Note: the PDK is modified. The flow below ran on ASAP7 with modified .lib files, in which the cells' delays, pin capacitances and power were randomly rescaled. The results are therefore not those of the original ASAP7. The other PDK files (.lef, .gds, wire RC) are unchanged.

[src/rtl/mem_bus_arbiter.sv]
// Two-port (instruction fetch / data memory) arbiter onto one memory bus, with a one-entry
// request buffer per port and a WAIT timeout. Define MEM_ARB_RR_EN for round-robin arbitration.
module mem_bus_arbiter #(
  parameter int TIMEOUT_CYCLES = 1024,
  parameter int PRIO_PORT      = 1
) (
  input  logic        clk,
  input  logic        rstn,
  input  logic        s0_request_enable,
  input  logic        s0_mode,
  input  logic [31:0] s0_addr,
  input  logic [31:0] s0_wdata,
  input  logic [3:0]  s0_wstrb,
  output logic        s0_response_enable,
  output logic [31:0] s0_data,
  input  logic        s1_request_enable,
  input  logic        s1_mode,
  input  logic [31:0] s1_addr,
  input  logic [31:0] s1_wdata,
  input  logic [3:0]  s1_wstrb,
  output logic        s1_response_enable,
  output logic [31:0] s1_data,
  output logic        m_request_enable,
  output logic        m_mode,
  output logic [31:0] m_addr,
  output logic [31:0] m_wdata,
  output logic [3:0]  m_wstrb,
  input  logic        m_response_enable,
  input  logic [31:0] m_data,
  output logic [1:0]  grant,
  output logic        err_overflow,
  output logic        err_timeout
);

  localparam int CNT_W = (TIMEOUT_CYCLES > 2) ? $clog2(TIMEOUT_CYCLES) : 1;
  localparam logic [CNT_W-1:0] CNT_LAST = CNT_W'(TIMEOUT_CYCLES - 1);

  typedef enum logic {
    IDLE = 1'b0,
    WAIT = 1'b1
  } state_t;

  function automatic logic [1:0] onehot(input logic idx);
    onehot = idx ? 2'b10 : 2'b01;
  endfunction

`ifdef MEM_ARB_RR_EN
  function automatic logic pick_port(input logic [1:0] pend, input logic last);
    if (pend == 2'b11) pick_port = ~last;
    else               pick_port = pend[1];
  endfunction
`else
  localparam logic PRIO_SEL = (PRIO_PORT != 0) ? 1'b1 : 1'b0;

  function automatic logic pick_port(input logic [1:0] pend);
    if (pend == 2'b11) pick_port = PRIO_SEL;
    else               pick_port = pend[1];
  endfunction
`endif

  logic [1:0]        req_s;
  logic [1:0]        mode_in_s;
  logic [1:0][31:0]  addr_in_s;
  logic [1:0][31:0]  wdata_in_s;
  logic [1:0][3:0]   wstrb_in_s;

  assign req_s      = {s1_request_enable, s0_request_enable};
  assign mode_in_s  = {s1_mode, s0_mode};
  assign addr_in_s  = {s1_addr, s0_addr};
  assign wdata_in_s = {s1_wdata, s0_wdata};
  assign wstrb_in_s = {s1_wstrb, s0_wstrb};

  state_t            state_r, state_s;
  logic [1:0]        pending_r, pending_s;
  logic [1:0]        buf_mode_r, buf_mode_s;
  logic [1:0][31:0]  buf_addr_r, buf_addr_s;
  logic [1:0][31:0]  buf_wdata_r, buf_wdata_s;
  logic [1:0][3:0]   buf_wstrb_r, buf_wstrb_s;
  logic              owner_r, owner_s;
  logic [CNT_W-1:0]  count_r, count_s;
  logic              m_req_r, m_req_s;
  logic              m_mode_r, m_mode_s;
  logic [31:0]       m_addr_r, m_addr_s;
  logic [31:0]       m_wdata_r, m_wdata_s;
  logic [3:0]        m_wstrb_r, m_wstrb_s;
  logic [1:0]        grant_r, grant_s;
  logic              s0_resp_r, s0_resp_s;
  logic              s1_resp_r, s1_resp_s;
  logic [31:0]       s0_data_r, s0_data_s;
  logic [31:0]       s1_data_r, s1_data_s;
  logic              err_ovf_r, err_ovf_s;
  logic              err_to_r, err_to_s;
  logic              win_s;
  logic              done_s;
  logic [31:0]       done_data_s;
`ifdef MEM_ARB_RR_EN
  logic              last_grant_r, last_grant_s;
`endif

  // Next-state, bus issue, completion routing and per-port buffer capture.
  always_comb begin
    state_s     = state_r;
    pending_s   = pending_r;
    buf_mode_s  = buf_mode_r;
    buf_addr_s  = buf_addr_r;
    buf_wdata_s = buf_wdata_r;
    buf_wstrb_s = buf_wstrb_r;
    owner_s     = owner_r;
    count_s     = count_r;
    m_req_s     = 1'b0;
    m_mode_s    = m_mode_r;
    m_addr_s    = m_addr_r;
    m_wdata_s   = m_wdata_r;
    m_wstrb_s   = m_wstrb_r;
    grant_s     = grant_r;
    s0_resp_s   = 1'b0;
    s1_resp_s   = 1'b0;
    s0_data_s   = s0_data_r;
    s1_data_s   = s1_data_r;
    err_ovf_s   = err_ovf_r;
    err_to_s    = 1'b0;
    done_s      = 1'b0;
    done_data_s = 32'h0000_0000;
`ifdef MEM_ARB_RR_EN
    last_grant_s = last_grant_r;
    win_s        = pick_port(pending_r, last_grant_r);
`else
    win_s        = pick_port(pending_r);
`endif

    case (state_r)
      IDLE: begin
        if (pending_r != 2'b00) begin
          owner_s   = win_s;
          m_req_s   = 1'b1;
          m_mode_s  = buf_mode_r[win_s];
          m_addr_s  = buf_addr_r[win_s];
          m_wdata_s = buf_wdata_r[win_s];
          m_wstrb_s = buf_wstrb_r[win_s];
          grant_s   = onehot(win_s);
          count_s   = {CNT_W{1'b0}};
          state_s   = WAIT;
`ifdef MEM_ARB_RR_EN
          last_grant_s = win_s;
`endif
        end else begin
          state_s = IDLE;
        end
      end
      WAIT: begin
        // A real response in the last counted cycle still beats the timeout.
        if (m_response_enable) begin
          done_s      = 1'b1;
          done_data_s = m_data;
        end else if (count_r == CNT_LAST) begin
          done_s      = 1'b1;
          done_data_s = 32'h0000_0000;
          err_to_s    = 1'b1;
        end else begin
          count_s = count_r + 1'b1;
        end
      end
      default: begin
        state_s = IDLE;
      end
    endcase

    if (done_s) begin
      pending_s[owner_r] = 1'b0;
      grant_s            = 2'b00;
      state_s            = IDLE;
      if (owner_r) begin
        s1_resp_s = 1'b1;
        s1_data_s = done_data_s;
      end else begin
        s0_resp_s = 1'b1;
        s0_data_s = done_data_s;
      end
    end else begin
      grant_s = grant_s;
    end

    // Capture runs after completion so a coincident new request re-sets pending.
    for (int n = 0; n < 2; n++) begin
      if (req_s[n]) begin
        if (pending_r[n] && !(done_s && (int'(owner_r) == n))) begin
          err_ovf_s = 1'b1;
        end else begin
          pending_s[n]   = 1'b1;
          buf_mode_s[n]  = mode_in_s[n];
          buf_addr_s[n]  = addr_in_s[n];
          buf_wdata_s[n] = wdata_in_s[n];
          buf_wstrb_s[n] = wstrb_in_s[n];
        end
      end else begin
        pending_s[n] = pending_s[n];
      end
    end
  end

  // State and output registers.
  always_ff @(posedge clk or negedge rstn) begin
    if (!rstn) begin
      state_r     <= IDLE;
      pending_r   <= 2'b00;
      buf_mode_r  <= 2'b00;
      buf_addr_r  <= {2{32'h0000_0000}};
      buf_wdata_r <= {2{32'h0000_0000}};
      buf_wstrb_r <= {2{4'h0}};
      owner_r     <= 1'b0;
      count_r     <= {CNT_W{1'b0}};
      m_req_r     <= 1'b0;
      m_mode_r    <= 1'b0;
      m_addr_r    <= 32'h0000_0000;
      m_wdata_r   <= 32'h0000_0000;
      m_wstrb_r   <= 4'h0;
      grant_r     <= 2'b00;
      s0_resp_r   <= 1'b0;
      s1_resp_r   <= 1'b0;
      s0_data_r   <= 32'h0000_0000;
      s1_data_r   <= 32'h0000_0000;
      err_ovf_r   <= 1'b0;
      err_to_r    <= 1'b0;
`ifdef MEM_ARB_RR_EN
      last_grant_r <= 1'b0;
`endif
    end else begin
      state_r     <= state_s;
      pending_r   <= pending_s;
      buf_mode_r  <= buf_mode_s;
      buf_addr_r  <= buf_addr_s;
      buf_wdata_r <= buf_wdata_s;
      buf_wstrb_r <= buf_wstrb_s;
      owner_r     <= owner_s;
      count_r     <= count_s;
      m_req_r     <= m_req_s;
      m_mode_r    <= m_mode_s;
      m_addr_r    <= m_addr_s;
      m_wdata_r   <= m_wdata_s;
      m_wstrb_r   <= m_wstrb_s;
      grant_r     <= grant_s;
      s0_resp_r   <= s0_resp_s;
      s1_resp_r   <= s1_resp_s;
      s0_data_r   <= s0_data_s;
      s1_data_r   <= s1_data_s;
      err_ovf_r   <= err_ovf_s;
      err_to_r    <= err_to_s;
`ifdef MEM_ARB_RR_EN
      last_grant_r <= last_grant_s;
`endif
    end
  end

  assign m_request_enable   = m_req_r;
  assign m_mode             = m_mode_r;
  assign m_addr             = m_addr_r;
  assign m_wdata            = m_wdata_r;
  assign m_wstrb            = m_wstrb_r;
  assign grant              = grant_r;
  assign s0_response_enable = s0_resp_r;
  assign s1_response_enable = s1_resp_r;
  assign s0_data            = s0_data_r;
  assign s1_data            = s1_data_r;
  assign err_overflow       = err_ovf_r;
  assign err_timeout        = err_to_r;

endmodule

[config.mk]
export PLATFORM = asap7
export DESIGN_NAME = mem_bus_arbiter
export DESIGN_NICKNAME = d
export VERILOG_FILES = /design/src/rtl/mem_bus_arbiter.sv
export SDC_FILE = /design/constraint.sdc
export NUM_CORES = 1
export LEC_CHECK = 0
export BUFFER_PORTS_ARGS = -buffer_cell BUFx2_ASAP7_75t_R
export CAP_MARGIN = 20
export CORE_MARGIN = 0.5
export CORE_UTILIZATION = 30
export CORNER = WC
export CTS_CLUSTER_SIZE = 10
export DETAILED_ROUTE_END_ITERATION = 7
export MAX_ROUTING_LAYER = M5
export REMOVE_ABC_BUFFERS = 1
export SLEW_MARGIN = 20
export SYNTH_ARGS = -nofsm -noshare
export SYNTH_HDL_FRONTEND = slang
export SYNTH_SLANG_ARGS = --single-unit
export WC_NLDM_LIB_FILES = /design/modified/asap7sc7p5t_AO_RVT_SS_nldm_211120.lib /design/modified/asap7sc7p5t_INVBUF_RVT_SS_nldm_220122.lib /design/modified/asap7sc7p5t_OA_RVT_SS_nldm_211120.lib /design/modified/asap7sc7p5t_SIMPLE_RVT_SS_nldm_211120.lib /design/modified/asap7sc7p5t_SEQ_RVT_SS_nldm_220123.lib
[constraint.sdc]
# times in ps, capacitances in fF
create_clock -name clk -period 590 [get_ports clk]
set_clock_uncertainty 5 [all_clocks]
set_input_delay 88.5 -clock clk [delete_from_list [all_inputs] [get_ports clk]]
set_output_delay 88.5 -clock clk [all_outputs]
set_load 3 [all_outputs]
[asap7_excerpts/config.mk]
# Some lines of asap7/config.mk
# A value set with ?= is a default, which the design's own settings replace.
export DONT_USE_CELLS          = *x1p*_ASAP7* *xp*_ASAP7*
export DONT_USE_CELLS          += SDF* ICG*
export PLACE_DENSITY ?= 0.60
export MIN_ROUTING_LAYER       ?= M2
export MIN_CLK_ROUTING_LAYER   ?= M4
export MAX_ROUTING_LAYER       ?= M7
[asap7_excerpts/tech.lef]
# Some lines of asap7/lef/asap7_tech_1x_201209.lef
LAYER M2
  TYPE ROUTING ;
  DIRECTION HORIZONTAL ;
  WIDTH 0.018 ;
  PITCH 0.045 0.036 ;
END M2
LAYER M3
  TYPE ROUTING ;
  DIRECTION VERTICAL ;
  PITCH 0.036 ;
  WIDTH 0.018 ;
END M3
LAYER M4
  TYPE ROUTING ;
  DIRECTION HORIZONTAL ;
  PITCH 0.048 ;
  WIDTH 0.024 ;
END M4
LAYER M5
  TYPE ROUTING ;
  DIRECTION VERTICAL ;
  PITCH 0.048 ;
  WIDTH 0.024 ;
END M5
LAYER M6
  TYPE ROUTING ;
  DIRECTION HORIZONTAL ;
  PITCH 0.064 ;
  WIDTH 0.032 ;
END M6
LAYER M7
  TYPE ROUTING ;
  DIRECTION VERTICAL ;
  PITCH 0.064 ;
  WIDTH 0.032 ;
  TYPE ROUTING ;
  DIRECTION VERTICAL ;
END M7
# Some lines of asap7/lef/asap7sc7p5t_28_R_1x_220121a.lef
SITE asap7sc7p5t
  CLASS CORE ;
  SIZE 0.054 BY 0.270 ;
END asap7sc7p5t
[asap7_excerpts/setRC.tcl]
# Some lines of asap7/setRC.tcl
# kohm/um and fF/um, for estimates until the routed wires are extracted.
set_layer_rc -layer M2 -resistance 4.62311E-02 -capacitance 1.84542E-01
set_layer_rc -layer M3 -resistance 3.63251E-02 -capacitance 1.53955E-01
set_layer_rc -layer M4 -resistance 2.03083E-02 -capacitance 1.89434E-01
set_layer_rc -layer M5 -resistance 1.93005E-02 -capacitance 1.71593E-01
set_layer_rc -layer M6 -resistance 1.18619E-02 -capacitance 1.76146E-01
set_layer_rc -layer M7 -resistance 1.25311E-02 -capacitance 1.47030E-01
set_wire_rc -signal -resistance 3.23151E-02 -capacitance 1.73323E-01
set_wire_rc -clock -resistance 5.13971E-02 -capacitance 1.44549E-01
[asap7_excerpts/modified/cells.lib]
/* Modified .lib (not the original ASAP7 values) */
/* Excerpt of the modified library that the flow read. Cells: for some kinds of gate, the type with
   the most total area after synthesis of run 1. Some cells of the worst setup path after layout of
   run 1 are included. Delay tables are given for some arcs of that path, cut to the rows and
   columns near its slews and loads. Of an arc's conditions, only those that set its delay on the
   path are kept. Further tables are examples, with their first few index points only. All files
   have the units and conditions of the first. Other cells, attributes and tables are omitted. */
/* /design/modified/asap7sc7p5t_AO_RVT_SS_nldm_211120.lib (modified) */
library (asap7sc7p5t_AO_RVT_SS_nldm_211120) {
  delay_model : table_lookup;
  capacitive_load_unit (1,ff);
  leakage_power_unit : "1pW";
  time_unit : "1ps";
  voltage_unit : "1V";
  nom_voltage : 0.63;
  lu_table_template (delay_template_7x7_x1) {
    variable_1 : input_net_transition;
    variable_2 : total_output_net_capacitance;
  }
  cell (AO32x1_ASAP7_75t_R) {
    area : 0.11664;
    leakage_power () {
      value : 4215;
    }
    pin (Y) {
      direction : output;
      function : "(A1 * A2 * A3) + (B1 * B2)";
      timing () {
        related_pin : "A1";
        timing_sense : positive_unate;
        timing_type : combinational;
        cell_rise (delay_template_7x7_x1) {
          index_1 ("5, 10, 20");
          index_2 ("0.72, 1.44, 2.88");
          values ( \
            "22.697, 26.8221, 34.0326", \
            "23.6518, 27.7875, 34.9735", \
            "25.7986, 29.926, 37.1227" \
          );
        }
      }
    }
    pin (A1) {
      direction : input;
      capacitance : 0.462308;
    }
    pin (A2) {
      direction : input;
      capacitance : 0.379025;
    }
    pin (A3) {
      direction : input;
      capacitance : 0.426842;
    }
    pin (B1) {
      direction : input;
      capacitance : 0.411238;
    }
    pin (B2) {
      direction : input;
      capacitance : 0.369363;
    }
  }
}
/* /design/modified/asap7sc7p5t_INVBUF_RVT_SS_nldm_220122.lib (modified) */
library (asap7sc7p5t_INVBUF_RVT_SS_nldm_211120) {
  lu_table_template (delay_template_7x7_x1) {
    variable_1 : input_net_transition;
    variable_2 : total_output_net_capacitance;
  }
  cell (BUFx2_ASAP7_75t_R) {
    area : 0.0729;
    leakage_power () {
      value : 2659.12;
    }
    pin (Y) {
      direction : output;
      function : "A";
    }
    pin (A) {
      direction : input;
      capacitance : 0.48624;
    }
  }
  cell (BUFx3_ASAP7_75t_R) {
    area : 0.08748;
    pin (Y) {
      direction : output;
      function : "A";
      timing () {
        related_pin : "A";
        timing_sense : positive_unate;
        timing_type : combinational;
        cell_fall (delay_template_7x7_x1) {
          index_1 ("5, 10, 20, 40, 80, 160");
          index_2 ("11.52, 23.04, 46.08, 92.16");
          values ( \
            "27.1693, 38.9123, 62.0601, 108.22", \
            "28.1797, 39.9225, 63.0875, 109.254", \
            "30.4613, 42.2133, 65.3691, 111.524", \
            "34.7667, 46.435, 69.5882, 115.735", \
            "41.8279, 53.5644, 76.5006, 122.62", \
            "51.1535, 63.0689, 86.175, 131.932" \
          );
        }
      }
    }
    pin (A) {
      direction : input;
      capacitance : 0.564199;
    }
  }
  cell (INVx1_ASAP7_75t_R) {
    area : 0.04374;
    leakage_power () {
      value : 1060.74;
    }
    pin (Y) {
      direction : output;
      function : "!A";
      timing () {
        related_pin : "A";
        timing_sense : negative_unate;
        timing_type : combinational;
        cell_rise (delay_template_7x7_x1) {
          index_1 ("5, 10, 20");
          index_2 ("0.72, 1.44");
          values ( \
            "6.85586, 10.0901", \
            "8.0768, 11.3333", \
            "10.4949, 13.8199" \
          );
        }
      }
    }
    pin (A) {
      direction : input;
      capacitance : 0.439862;
    }
  }
}
/* /design/modified/asap7sc7p5t_OA_RVT_SS_nldm_211120.lib (modified) */
library (asap7sc7p5t_OA_RVT_SS_nldm_211120) {
  lu_table_template (delay_template_7x7_x1) {
    variable_1 : input_net_transition;
    variable_2 : total_output_net_capacitance;
  }
  power_lut_template (power_template_7x7_x1) {
    variable_1 : input_transition_time;
    variable_2 : total_output_net_capacitance;
  }
  cell (OAI22x1_ASAP7_75t_R) {
    area : 0.1458;
    leakage_power () {
      value : 5854.19;
    }
    pin (Y) {
      direction : output;
      function : "(!A1 * !A2) + (!B1 * !B2)";
      timing () {
        related_pin : "B2";
        timing_sense : negative_unate;
        timing_type : combinational;
        when : "(A1 * A2 * !B1)";
        cell_rise (delay_template_7x7_x1) {
          index_1 ("20, 40, 80");
          index_2 ("0.72, 1.44, 2.88");
          values ( \
            "17.5929, 21.2884, 28.7917", \
            "22.3094, 26.4881, 33.9184", \
            "28.6683, 34.1769, 43.4184" \
          );
        }
      }
      internal_power () {
        related_pin : "B2";
        when : "(!A1 * A2 * !B1)";
        rise_power (power_template_7x7_x1) {
          index_1 ("5, 10, 20");
          index_2 ("0.72, 1.44, 2.88");
          values ( \
            "0.40606, 0.407346, 0.408493", \
            "0.401109, 0.401766, 0.404557", \
            "0.396968, 0.395566, 0.400215" \
          );
        }
      }
    }
    pin (A1) {
      direction : input;
      capacitance : 0.858145;
    }
    pin (A2) {
      direction : input;
      capacitance : 0.978567;
    }
    pin (B1) {
      direction : input;
      capacitance : 0.783151;
    }
    pin (B2) {
      direction : input;
      capacitance : 0.903469;
    }
  }
}
/* /design/modified/asap7sc7p5t_SIMPLE_RVT_SS_nldm_211120.lib (modified) */
library (asap7sc7p5t_SIMPLE_RVT_SS_nldm_211120) {
  lu_table_template (delay_template_7x7_x1) {
    variable_1 : input_net_transition;
    variable_2 : total_output_net_capacitance;
  }
  power_lut_template (power_template_7x7_x1) {
    variable_1 : input_transition_time;
    variable_2 : total_output_net_capacitance;
  }
  cell (AND2x4_ASAP7_75t_R) {
    area : 0.1458;
    pin (Y) {
      direction : output;
      function : "(A * B)";
      timing () {
        related_pin : "B";
        timing_sense : positive_unate;
        timing_type : combinational;
        cell_fall (delay_template_7x7_x1) {
          index_1 ("20, 40, 80, 160");
          index_2 ("23.04, 46.08");
          values ( \
            "52.2856, 77.1213", \
            "58.2905, 83.0555", \
            "68.6233, 93.317", \
            "82.5061, 107.554" \
          );
        }
      }
    }
    pin (A) {
      direction : input;
      capacitance : 0.905172;
    }
    pin (B) {
      direction : input;
      capacitance : 0.869129;
    }
  }
  cell (AND3x1_ASAP7_75t_R) {
    area : 0.08748;
    leakage_power () {
      value : 4417.85;
    }
    pin (Y) {
      direction : output;
      function : "(A * B * C)";
    }
    pin (A) {
      direction : input;
      capacitance : 0.521235;
    }
    pin (B) {
      direction : input;
      capacitance : 0.485576;
    }
    pin (C) {
      direction : input;
      capacitance : 0.484826;
    }
  }
  cell (NAND2x1_ASAP7_75t_R) {
    area : 0.08748;
    leakage_power () {
      value : 1856.22;
    }
    pin (Y) {
      direction : output;
      function : "(!A) + (!B)";
      timing () {
        related_pin : "A";
        timing_sense : negative_unate;
        timing_type : combinational;
        cell_rise (delay_template_7x7_x1) {
          index_1 ("5, 10");
          index_2 ("0.72, 1.44, 2.88");
          values ( \
            "10.5673, 13.9181, 20.4784", \
            "11.7281, 15.1076, 21.6952" \
          );
        }
      }
      internal_power () {
        related_pin : "B";
        rise_power (power_template_7x7_x1) {
          index_1 ("5, 10, 20");
          index_2 ("0.72, 1.44");
          values ( \
            "0.151737, 0.156483", \
            "0.145505, 0.151448", \
            "0.140666, 0.143872" \
          );
        }
      }
    }
    pin (A) {
      direction : input;
      capacitance : 0.869405;
    }
    pin (B) {
      direction : input;
      capacitance : 0.868977;
    }
  }
  cell (NOR2x1_ASAP7_75t_R) {
    area : 0.08748;
    leakage_power () {
      value : 2907.94;
    }
    pin (Y) {
      direction : output;
      function : "(!A * !B)";
      timing () {
        related_pin : "A";
        timing_sense : negative_unate;
        timing_type : combinational;
        cell_rise (delay_template_7x7_x1) {
          index_1 ("5, 10");
          index_2 ("0.72, 1.44");
          values ( \
            "10.598, 14.132", \
            "11.8384, 15.3987" \
          );
        }
      }
    }
    pin (A) {
      direction : input;
      capacitance : 1.02482;
    }
    pin (B) {
      direction : input;
      capacitance : 1.04166;
    }
  }
  cell (OR4x1_ASAP7_75t_R) {
    area : 0.10206;
    leakage_power () {
      value : 1435.8;
    }
    pin (Y) {
      direction : output;
      function : "(A) + (B) + (C) + (D)";
    }
    pin (A) {
      direction : input;
      capacitance : 0.637086;
    }
    pin (B) {
      direction : input;
      capacitance : 0.586362;
    }
    pin (C) {
      direction : input;
      capacitance : 0.581731;
    }
    pin (D) {
      direction : input;
      capacitance : 0.603688;
    }
  }
  cell (OR5x2_ASAP7_75t_R) {
    area : 0.13122;
    pin (Y) {
      direction : output;
      function : "(A) + (B) + (C) + (D) + (E)";
      timing () {
        related_pin : "E";
        timing_sense : positive_unate;
        timing_type : combinational;
        cell_fall (delay_template_7x7_x1) {
          index_1 ("40, 80, 160");
          index_2 ("2.88, 5.76");
          values ( \
            "94.9917, 106.829", \
            "99.7979, 111.601", \
            "106.824, 118.859" \
          );
        }
      }
    }
    pin (A) {
      direction : input;
      capacitance : 0.554735;
    }
    pin (B) {
      direction : input;
      capacitance : 0.496884;
    }
    pin (C) {
      direction : input;
      capacitance : 0.494984;
    }
    pin (D) {
      direction : input;
      capacitance : 0.49768;
    }
    pin (E) {
      direction : input;
      capacitance : 0.541099;
    }
  }
  cell (TIEHIx1_ASAP7_75t_R) {
    area : 0.04374;
    leakage_power () {
      value : 2.75359;
    }
    pin (H) {
      direction : output;
      function : "1";
    }
  }
}
/* /design/modified/asap7sc7p5t_SEQ_RVT_SS_nldm_220123.lib (modified) */
library (asap7sc7p5t_SEQ_RVT_SS_nldm_220123) {
  lu_table_template (delay_template_7x7) {
    variable_1 : input_net_transition;
    variable_2 : total_output_net_capacitance;
  }
  power_lut_template (passive_power_template_7x1) {
    variable_1 : input_transition_time;
  }
  cell (DFFASRHQNx1_ASAP7_75t_R) {
    area : 0.37908;
    leakage_power () {
      value : 7207.9;
    }
    pin (QN) {
      direction : output;
      function : "IQN";
      timing () {
        related_pin : "CLK";
        timing_sense : non_unate;
        timing_type : rising_edge;
        cell_fall (delay_template_7x7) {
          index_1 ("5, 10, 20");
          index_2 ("1.44, 2.88, 5.76, 11.52");
          values ( \
            "62.7889, 72.7258, 87.1108, 109.977", \
            "64.0861, 74.025, 88.4002, 111.292", \
            "66.6608, 76.6031, 90.9846, 113.862" \
          );
        }
      }
    }
    pin (CLK) {
      direction : input;
      capacitance : 0.464361;
      internal_power () {
        when : "(!D * !RESETN * !SETN * !QN)";
        rise_power (passive_power_template_7x1) {
          index_1 ("5, 10");
          values ( \
            "0.322647, 0.320258" \
          );
        }
      }
    }
    pin (D) {
      direction : input;
      capacitance : 0.564758;
    }
    pin (RESETN) {
      direction : input;
      capacitance : 0.753307;
    }
    pin (SETN) {
      direction : input;
      capacitance : 1.09826;
    }
    ff (IQN,IQNN) {
      clear : "!SETN";
      clocked_on : "CLK";
      next_state : "!D";
      preset : "!RESETN";
    }
  }
}
# results with the modified .lib
-- Use of the excerpt's cells after synthesis of run 1
- cells by type (cell ; count ; area of all instances (µm²)):
    DFFASRHQNx1 ; 292 ; 110.691
    OAI22x1 ; 136 ; 19.829
    NAND2x1 ; 209 ; 18.283
    BUFx2 ; 136 ; 9.914
    INVx1 ; 225 ; 9.842
    AO32x1 ; 64 ; 7.465
    BUFx3 ; 25 ; 2.187
    OR4x1 ; 6 ; 0.612
    AND3x1 ; 5 ; 0.437
    NOR2x1 ; 4 ; 0.350
    AND2x4 ; 2 ; 0.292
    OR5x2 ; 1 ; 0.131
    TIEHIx1 ; 1 ; 0.044
    other types (22) ; 195 ; 20.981
    all cells ; 1301 ; 201.058

-- Worst setup path after layout of run 1, arc by arc
Extracted parasitics: loads include the wires, and delays are computed at the effective capacitance, not at the whole load.
- path type: flip-flop to flip-flop
- launch clock arrival: 70.9 ps
- arc by arc (cell ; timing arc ; edge in and out ; wire delay to the input (ps) ; slew at the input (ps) ; output load (fF) ; arc delay (ps) ; output arrival (ps)):
    DFFASRHQNx1 ; CLK to QN ; rise to fall ; 0.0 ; 9.8 ; 3.95 ; 79.2 ; 150.1
    OR5x2 ; E to Y ; fall to fall ; 0.2 ; 50.6 ; 5.17 ; 105.4 ; 255.7
    OA33x2 ; B1 to Y ; fall to fall ; 0.6 ; 51.8 ; 0.86 ; 50.8 ; 307.1
    BUFx3 ; A to Y ; fall to fall ; 0.1 ; 19.1 ; 24.29 ; 39.3 ; 346.5
    AND2x4 ; B to Y ; fall to fall ; 1.3 ; 60.9 ; 37.12 ; 70.9 ; 418.7
    BUFx3 ; A to Y ; fall to fall ; 7.9 ; 102.0 ; 20.33 ; 50.3 ; 476.9
    OAI22x1 ; B2 to Y ; fall to rise ; 5.5 ; 54.7 ; 0.80 ; 25.1 ; 507.5
- data arrival time: 507.5 ps
- data required time: 627.6 ps
- slack: 120.1 ps

# results with the modified .lib
==> results of run 1 <==
-- worst max path at each step --
stage	start	end	slack, ps
global placement	count_r[0]	buf_addr_r[62]	129
floorplan	pending_r[1]	buf_addr_r[46]	-606
finish	count_r[0]	buf_addr_r[58]	120
global route	count_r[0]	buf_wdata_r[32]	104
CTS	count_r[0]	buf_addr_r[58]	118
detailed placement	count_r[0]	buf_addr_r[62]	123
-- area by class of cell --
| cell class | instances | area (um^2) |
|---|---|---|
| Tie cell | 292 | 12.8 |
| Fill cell | 3145 | 417 |
| Clock inverter | 1 | 0.321 |
| Multi-Input combinational cell | 614 | 67.3 |
| Timing Repair Buffer | 345 | 26.4 |
| Sequential cell | 292 | 111 |
| Clock buffer | 37 | 11.1 |
| Tap cell | 238 | 6.94 |
| Inverter | 225 | 9.90 |
-- where the power goes --
part,switching [uW],internal (uW)
logic,287,283
registers,76.6,965
clock network,184,384
-- logic make-up (layout without fill, tap and decap cells) --
logic type	count (synthesis)	in the layout	synth area share, %
flip-flops	292	292	55.1
AO/OA/AOI/OAI	373	373	22.8
buffers and inverters	394	608	11.5
other	1	292	0.0218
AND/OR/NAND/NOR	241	241	10.7
-- worst max-delay path, cell delays in order, from the launching register on --
cell and delay [ps]:
DFFASRHQNx1 79, OR5x2 105, OA33x2 51, BUFx3 39, AND2x4 71, BUFx3 50
OAI22x1 25
-- metrics by stage --
| stage | power, uW | utilization, % |
|---|---|---|
| finish | 2180 | 37.1 |
| global route | 2250 | 37.1 |
| CTS | 2200 | 37.1 |
| detailed placement | 1620 | 35.3 |
| global placement | 1620 | 35.3 |
| floorplan | 1440 | - |
-- per-layer routing --
metal | global-route usage [%] | vias up
M1 | - | 4975
M2 | 19.9 | 8108
M3 | 15.2 | 990
M4 | 2.60 | 181
M5 | 1.65 | 0
M6 | - | 0
M7 | - | -
-- sequential cells by signal, indices dropped and copies added, names as in the netlist, 8 cells and up --
signal / cells
buf_addr_r: 64
buf_wdata_r: 64
m_addr: 32
m_wdata: 32
s0_data: 32
s1_data: 32
count_r: 10
buf_wstrb_r: 8
-- cell usage in the layout (no fill, tap or decap), types with 2 or more instances in the layout --
cell / instances
BUFx2: 311
DFFASRHQNx1: 292
TIEHIx1: 292
INVx1: 223
NAND2x1: 209
OAI22x1: 136
AO21x1: 77
OA211x2: 74
AO32x1: 64
BUFx16f: 32
BUFx3: 22
BUFx6f: 11
OR4x1: 6
BUFx8: 6
AND3x1: 5
AOI21x1: 5
OA21x2: 5
OR2x2: 4
NOR2x1: 4
OR3x1: 3
AND2x2: 3
AOI211x1: 3
AND2x4: 2
OA22x2: 2
==> metrics.txt, run 1 <==
CTS tree=built; Yosys reg bits=292; hold slack final=27.3 ps; H-tree level count=2; post-synthesis sequential area ratio=55.1%; WL M4=538 um; crit path time final=470 ps; post-CTS sizing=0; postcts setup bufs=0; Bufs on Longest Clock Path=3; Final #Nets=1980; vias in the first global route=13300; FF-to-FF Start=count_r[0]; core area=662 um^2; cell count after synthesis=1301; Final Worst Setup Slack=120 ps; Syn. warnings=1; most common cell in the netlist=DFFASRHQNx1; initial core utilization=30.4%; Reg clk slew, reported paths=10 ps; DRC=0; first-pass GRT wire length=7440 um; Initial DRC Count=362; post-route antenna net violation count=0; clk sinks=292; die area=723 um^2; worst min path class=in -> async; Final Setup Violations=0; share of cells above drive strength 1=26.7%; Critical Path AT=508 ps; Clk Latency, worst-skew pair=73 ps; setup TNS=0 ps; routed vias=14300; leakage power=3.84 uW; syn avg cell area=0.155 um^2; M2 WL=1950 um; post-place setup slack=123 ps; highest routed layer=M5; Via density=6.97; gpl congestion=0.603; chip width=26.9 um; CTS Hold Bufs=0; post-synth top area cell=DFFASRHQNx1; Routed WL=4860 um; CTS root buf=BUFx8; Commonest cells post-synth=292 x DFFASRHQNx1, 225 x INVx1, 209 x NAND2x1; flop-to-flop setup slack=120 ps; M3 WL post-DR=2240 um; Pins Over Slew Limit=0; R2R depth=6; worst slew pin tran=214 ps; post-synth cell types=35; power per cell area=8900 mW/mm^2; worst vdd ir=2.83 mV; crit path max fanout=36; final period utilization=79.7%; pin count of the biggest net entering global routing=75; Netlist Area Pre-Place=201 um^2; status=complete, no violations; Die H=26.9 um; CP Class=reg -> reg; FF-to-FF End=buf_addr_r[58]; max frequency=2.13 GHz; diode count=0; CTS buffer count=35; Final HPWL DP=3320 um; dpl cells=2006; Finished Layout Cells=2044; row count=95; Yosys top cell area share=55.1%; ys async rst share=100%; first drt pass iteration count=4; Critical Path Start Type=register; CP Capture Type=register; per-cell routed wire length=2.38 um; Area Growth Syn to Fin=22.1%; CP required=628 ps; grt ovf=0; synth top area cells=DFFASRHQNx1 55%, OAI22x1 9.9%, NAND2x1 9.1%, BUFx2 4.9%, INVx1 4.9%; top_reg_cell synth=DFFASRHQNx1; Ports=315; Total GRT Usage=10.4%; RSZ-0062 raised after global routing=no; Hold Vio Cnt, Final=0; final cell area excluding filler cells=245 um^2; Max-cap violations=0; IO buf count=314; Max-slew headroom=33.2%; placed inst area=234 um^2
Power figures use the tool's default switching activity.
==> run 2, diff against run 1 <==
==> constraint.sdc (replaced) <==
# times in ps, capacitances in fF
create_clock -name clk -period 430 [get_ports clk]
set_clock_uncertainty 5 [all_clocks]
set_input_delay 64.5 -clock clk [delete_from_list [all_inputs] [get_ports clk]]
set_output_delay 64.5 -clock clk [all_outputs]
set_load 3 [all_outputs]
# results with the modified .lib
==> run 2 against run 1 <==
Final cell count is 2.5% higher; flip-flop and latch count is the same; core utilization increased by 0.73 points; sequential power rose by 38%; first-iteration DRC count fell by 20%; largest power group unchanged; highest routed layer unchanged.
==> metrics.txt, run 2 (same netlist as run 1, synthesis figures left out) <==
worst slew pin tran=248 ps (+33.9 ps); Finished Layout Cells=2096 (+2.5%); Critical Path AT=423 ps (-85 ps); slowest stage delay, CP=88 ps (-18 ps); CP Capture Type=register; Total GRT Usage=10.7% (+0.26 points); Clk Latency, worst-skew pair=74 ps (about the same); first drt pass iteration count=4 (unchanged); FF-to-FF Start=count_r[8]; Critical path buffers and inverters=1 (-1); FF-to-FF End=buf_wdata_r[10]; M3 WL post-DR=2230 um (-0.36%); IO buf count=314 (unchanged); first-pass GRT wire length=7620 um (+2.4%); Gate power share=26.9% (+0.7 points); Hold Vio Cnt, Final=0 (unchanged); Flop pwr share=47.6% (about the same); worst min path class=in -> reg; H-tree level count=2 (unchanged); Routed WL=4940 um (+1.7%); CTS buffer count=35 (unchanged); row count=95 (unchanged); Max-cap violations=0 (unchanged); Sw Share=25.5% (+0.44 points); Hold Crit Start=s1_addr[26]; Pins Over Slew Limit=0 (unchanged); Max-slew headroom=22.6% (-11 points); Ports=315 (unchanged); CP required=469 ps (-158 ps); vias in the first global route=13500 (+1.4%); per-cell routed wire length=2.36 um (-0.84%); grt ovf=0 (unchanged); R2R depth=5 (-1); worst vdd ir=3.82 mV (+35%); placed inst area=236 um^2 (+0.92%); CTS tree=built; Multi-input gate area=67.3 um^2 (unchanged); Worst Hold Path EP=buf_addr_r[58]; die area=723 um^2 (unchanged); flop-to-flop setup slack=47 ps (-74 ps); switching power=766 uW (+40%); leakage power=3.95 uW (+2.8%); power per cell area=12000 mW/mm^2 (+35%); DRC=0 (unchanged); M4 usage=2.86% (+0.25 points); crit path time final=383 ps (-86.5 ps); dpl cells=2024 (+0.90%); WL M4=559 um (+3.9%); gpl congestion=0.605 (+0.45%); crit path max fanout=19 (-47%); most frequent cells in the layout=345 x BUFx2, 292 x DFFASRHQNx1, 292 x TIEHIx1, 223 x INVx1, 209 x NAND2x1; M3 Usage GRT=15.2% (-0.045 points); Die H=26.9 um (unchanged); Initial DRC Count=288 (-20%); final cell area excluding filler cells=250 um^2 (+2.0%); clk sinks=292 (unchanged); Clock Power Share=25.6% (-0.4 points); pin count of the biggest net entering global routing=96 (+28%); Reg clk slew, reported paths=9 ps (about the same); most common cell after layout, fill and taps aside=BUFx2; filler instances=3029 (-3.7%); delay-heaviest family, CP=simple AND/OR/NAND/NOR gates; final period utilization=89.2% (+9.5 points); chip width=26.9 um (unchanged); Worst Hold Depth=3; share of cells above drive strength 1=28.7% (+2.1 points); routed vias=14300 (+0.39%); slowest library cell on the worst path=OR5x2; M2 WL=2020 um (+3.9%); GR peak layer=M2; Final Setup Violations=0 (unchanged); CP Class=reg -> reg; RSZ-0062 raised after global routing=no; Regs by FF count=buf_addr_r: 64 flops, buf_wdata_r: 64 flops; storage element area=111 um^2 (unchanged); postcts setup bufs=0 (unchanged); initial core utilization=30.4% (unchanged); Via density=6.83 (-2.1%); Final #Nets=2032 (+2.6%); Final HPWL DP=3400 um (+2.5%); Area Growth Syn to Fin=24.5%; Critical Path Start Type=register; CTS root buf=BUFx8; ordered list of cells on the worst path=OR5x2, OR4x1, AND2x4, BUFx6f, OAI22x1; total power=3000 uW (+37%); max frequency=2.61 GHz (+23%); diode count=0 (unchanged); core area=662 um^2 (unchanged); M2 GRT Util=20.8% (+0.89 points); Bufs on Longest Clock Path=3 (unchanged); status=complete, no violations; post-route antenna net violation count=0 (unchanged); Int Power=2230 uW (+37%)
## run 2: changes by cell type in the layout (fill, tap and decap cells not counted)
cell / previous run / this run
BUFx2: 311 / 345
CKINVDCx14: 0 / 2
BUFx16f: 32 / 30
BUFx3: 22 / 30
BUFx6f: 11 / 21
## run 2: power by group through the flow
stage,clock network [uW],logic [uW],registers (uW)
finish,767,806,1430
global route,801,846,1440
CTS,778,807,1430
detailed placement,0,803,1440
global placement,0,795,1430
floorplan,0,555,1420
## run 2: through the flow
| step | setup slack (ps) | TNS [ps] | util [%] | hold slack, ps |
|---|---|---|---|---|
| 5_1_grt | 38.4 | 0 | 37.8 | 0.106 |
| 6_report | 46.5 | 0 | 37.8 | 4.41 |
| 4_1_cts | 48.3 | 0 | 37.6 | 0.0429 |
| 3_5_place_dp | 53.8 | 0 | 35.7 | 50.1 |
| 2_1_floorplan | -766 | -88925 | - | 39.7 |
| 3_3_place_gp | 58.0 | 0 | 35.7 | 49.7 |
## run 2: layout make-up
type,instances,area share (%)
timing repair buffer,397,12.4
tap,238,2.77
clock inverter,3,0.454
clock buffer,35,4.20
multi-input combinational,614,26.9
inverter,225,3.96
sequential,292,44.2
tie,292,5.10
## run 2: worst max-delay path by stage
stage / slack [ps] / start / cells past startpoint / to
after floorplan: -766 / pending_r[1] / 3 / buf_addr_r[46]
after global placement: 58 / count_r[8] / 5 / buf_wdata_r[17]
after detailed placement: 54 / count_r[8] / 5 / buf_wstrb_r[0]
after CTS: 48 / count_r[8] / 5 / buf_addr_r[4]
after global routing: 38 / count_r[8] / 6 / buf_addr_r[44]
final: 47 / count_r[8] / 5 / buf_wdata_r[10]
## run 2: worst register-to-register path, delay by kind of cell (launching register included)
kind	cells	stage delay [ps]
AOI/OAI and AO/OA	1	34
buffers and inverters	1	34
DFF	1	67
and+or+nand+nor	3	214
## run 2: timing repair
action,4_1_cts,5_1_grt
hold endpoints to repair,16,18
gates resized for setup,0,0
hold buffers,16,18
setup endpoints to repair,0,0
## run 2: layer usage
| layer | vias to the layer above | part of all wire [%] |
|---|---|---|
| M7 | - | 0 |
| M6 | 0 | 0 |
| M5 | 0 | 2.7 |
| M4 | 164 | 11 |
| M3 | 1010 | 45 |
| M2 | 8056 | 41 |
| M1 | 5079 | - |
==> run 3, diff against run 2 <==
--- a/config.mk
+++ b/config.mk
@@ -5,6 +5,7 @@
 export SDC_FILE = /design/constraint.sdc
 export NUM_CORES = 1
 export LEC_CHECK = 0
+export ABC_AREA = 1
 export BUFFER_PORTS_ARGS = -buffer_cell BUFx2_ASAP7_75t_R
 export CAP_MARGIN = 20
 export CORE_MARGIN = 0.5
# results with the modified .lib
==> run 3 against run 2 <==
Power rose by 4.2%; synthesized cell count is 18% higher; die area up 15%; fmax decreased by 1.5%; worst hold slack got worse by 2.8 ps; critical path type unchanged; non-clock buffer count fell by 38; first-iteration DRC count rose by 14%; via count up 10%; sequential share of layout area is 5.0 points lower; critical path depth increased by 1; register-to-register slack worse by 6 ps.
==> metrics.txt, run 3 <==
status=complete, no violations; CTS tree=built; Syn. warnings=1 (unchanged); post-synth cell types=26 (-26%); Max-slew headroom=32.8% (+10 points); max frequency=2.57 GHz (-1.5%); postcts setup bufs=0 (unchanged); power per cell area=11100 mW/mm^2 (-7.7%); final period utilization=90.6% (+1.4 points); Final HPWL DP=3760 um (+11%); first-pass GRT wire length=8420 um (+11%); worst min path class=in -> async; core area=764 um^2 (+15%); most common cell in the netlist=INVx1; Pins Over Slew Limit=0 (unchanged); clk sinks=292 (unchanged); CP required=487 ps (+17 ps); die area=829 um^2 (+15%); CTS root buf=BUFx8; post-synthesis sequential area ratio=47.7% (-7.3 points); dpl cells=2331 (+15%); Yosys top cell area share=47.7% (-7.3 points); post-route antenna net violation count=0 (unchanged); routed vias=15800 (+10%); most common cell after layout, fill and taps aside=BUFx2; CP Class=reg -> reg; crit path time final=389 ps (+6.00 ps); Bufs on Longest Clock Path=3 (unchanged); DRC=0 (unchanged); Critical Path AT=446 ps (+23 ps); ys async rst share=100% (unchanged); Multi-input gate area=97.8 um^2 (+45%); leakage power=4.49 uW (+14%); IO buf count=314 (unchanged); H-tree level count=2 (unchanged); worst slew pin tran=215 ps (-32.7 ps); post-synth top area cell=DFFASRHQNx1; syn avg cell area=0.151 um^2 (-2.6%); Clk Latency, worst-skew pair=73 ps (about the same); Commonest cells post-synth=302 x INVx1, 292 x DFFASRHQNx1, 148 x OAI21x1; Final Setup Violations=0 (unchanged); cell count after synthesis=1540 (+18%); CTS Hold Bufs=0 (-16); pin count of the biggest net entering global routing=114 (+19%); Yosys reg bits=292 (unchanged); Die H=28.8 um (+7.1%); storage element area=111 um^2 (unchanged); Reg clk slew, reported paths=10 ps (about the same); Area Growth Syn to Fin=21.7%; Max-cap violations=0 (unchanged); filler instances=3568 (+18%); post-CTS sizing=0 (unchanged); Routed WL=5520 um (+12%); share of cells above drive strength 1=29.6% (+0.82 points); Regs by FF count=buf_addr_r: 64 flops, buf_wdata_r: 64 flops; synth top area cells=DFFASRHQNx1 48%, NAND3x1 9.5%, NAND2x2 8.9%, OAI21x1 7.4%, INVx1 5.7%; Initial DRC Count=328 (+14%); vias in the first global route=14800 (+9.3%); first drt pass iteration count=4 (unchanged); top_reg_cell synth=DFFASRHQNx1; gpl congestion=0.591 (-2.3%); Via density=6.65 (-2.5%); per-cell routed wire length=2.33 um (-1.3%); CP Capture Type=register; Finished Layout Cells=2370 (+13%); Ports=315 (unchanged); Hold Vio Cnt, Final=0 (unchanged); Total GRT Usage=10.4% (-0.22 points); grt ovf=0 (unchanged); crit path max fanout=61 (+42); Post-Route Utilization=36.9% (-0.86 points); initial core utilization=30.3% (-0.033 points); hold slack final=1.65 ps (-2.76 ps); Netlist Area Pre-Place=232 um^2 (+15%); chip width=28.8 um (+7.1%); row count=102 (+7.4%); Final #Nets=2288 (+13%); worst vdd ir=3.19 mV (-16%); RSZ-0062 raised after global routing=no; diode count=0 (unchanged); most frequent cells in the layout=311 x BUFx2, 299 x INVx1, 292 x DFFASRHQNx1, 292 x TIEHIx1, 148 x OAI21x1; Critical Path Start Type=register; CTS buffer count=35 (unchanged)
-- run 3: changes by cell type after synthesis, moves of 9 or more --
| cell | change |
|---|---|
| NAND3x1 | +137 |
| OAI22x1 | -136 |
| NAND2x2 | +141 |
| AND3x1 | +59 |
| NOR2x1 | +12 |
| BUFx6f | +9 |
| AO32x1 | -64 |
| BUFx2 | -66 |
| INVx1 | +77 |
| NAND2x1 | -118 |
| AO21x1 | +60 |
| OAI21x1 | +147 |
-- run 3: critical path: stages, from the launching register on --
cell and delay (ps):
DFFASRHQNx1 66, BUFx6f 34, BUFx24 42, BUFx3 59
NAND2x1 14, OA211x2 46, AO21x1 24
-- run 3: final timing paths --
kind / startpoint / end / slack (ps) / cells past startpoint
hold / removal: rstn / s0_data[30] / 2 / 1
max in group asynchronous: rstn / buf_addr_r[48] / 283 / 2
min in group clk: s1_wdata[5] / buf_wdata_r[37] / 13 / 3
hold reg to reg: count_r[9] / count_r[9] / 51 / 1
setup / recovery: pending_r[1] / m_wstrb[0] / 41 / 6
setup reg to reg: pending_r[1] / m_wstrb[0] / 41 / 6
-- run 3: stage by stage --
stage | power (uW) | worst slack, ps | setup TNS [ps] | area [um^2]
2_1_floorplan | 2090 | -628 | -117769 | 235
3_3_place_gp | 2340 | 55.7 | 0 | 270
3_5_place_dp | 2350 | 50.1 | 0 | 270
4_1_cts | 3140 | 43.9 | 0 | 282
5_1_grt | 3220 | 31.4 | 0 | 282
6_report | 3130 | 40.5 | 0 | 282
-- run 3: logic make-up after synthesis --
kind of cell	count (synthesis)	share of synthesized area, %
xor gates and xnor gates	4	0.277
other	1	0.0189
DFF	292	47.7
buffers and inverters	420	10.1
AOI/OAI and AO/OA	367	16.7
and+or+nand+nor	456	25.2
-- run 3: area by class of cell --
cell class / count / area share (%)
Sequential cell: 292 / 39.2
Multi-Input combinational cell: 827 / 34.6
Timing Repair Buffer: 359 / 10.1
Inverter: 306 / 4.81
Tie cell: 292 / 4.52
Clock buffer: 37 / 3.95
Tap cell: 256 / 2.64
Clock inverter: 1 / 0.114
-- run 3: where the power goes --
part	switching, uW	internal, uW	leakage, uW
sequential	72.7	1280	1.20
combinational	554	423	2.94
clock	262	527	0.347
total	888	2230	4.49
-- run 3: per-layer routing --
layer  routed length, um  vias to the layer above  track usage [%]
M4                   533                      168             2.36
M5                   160                        0             1.50
M2                  2260                     8909             19.9
M3                  2570                      999             15.6
M7                     0                        -                -
M6                     0                        0                -
M1                     -                     5695                -
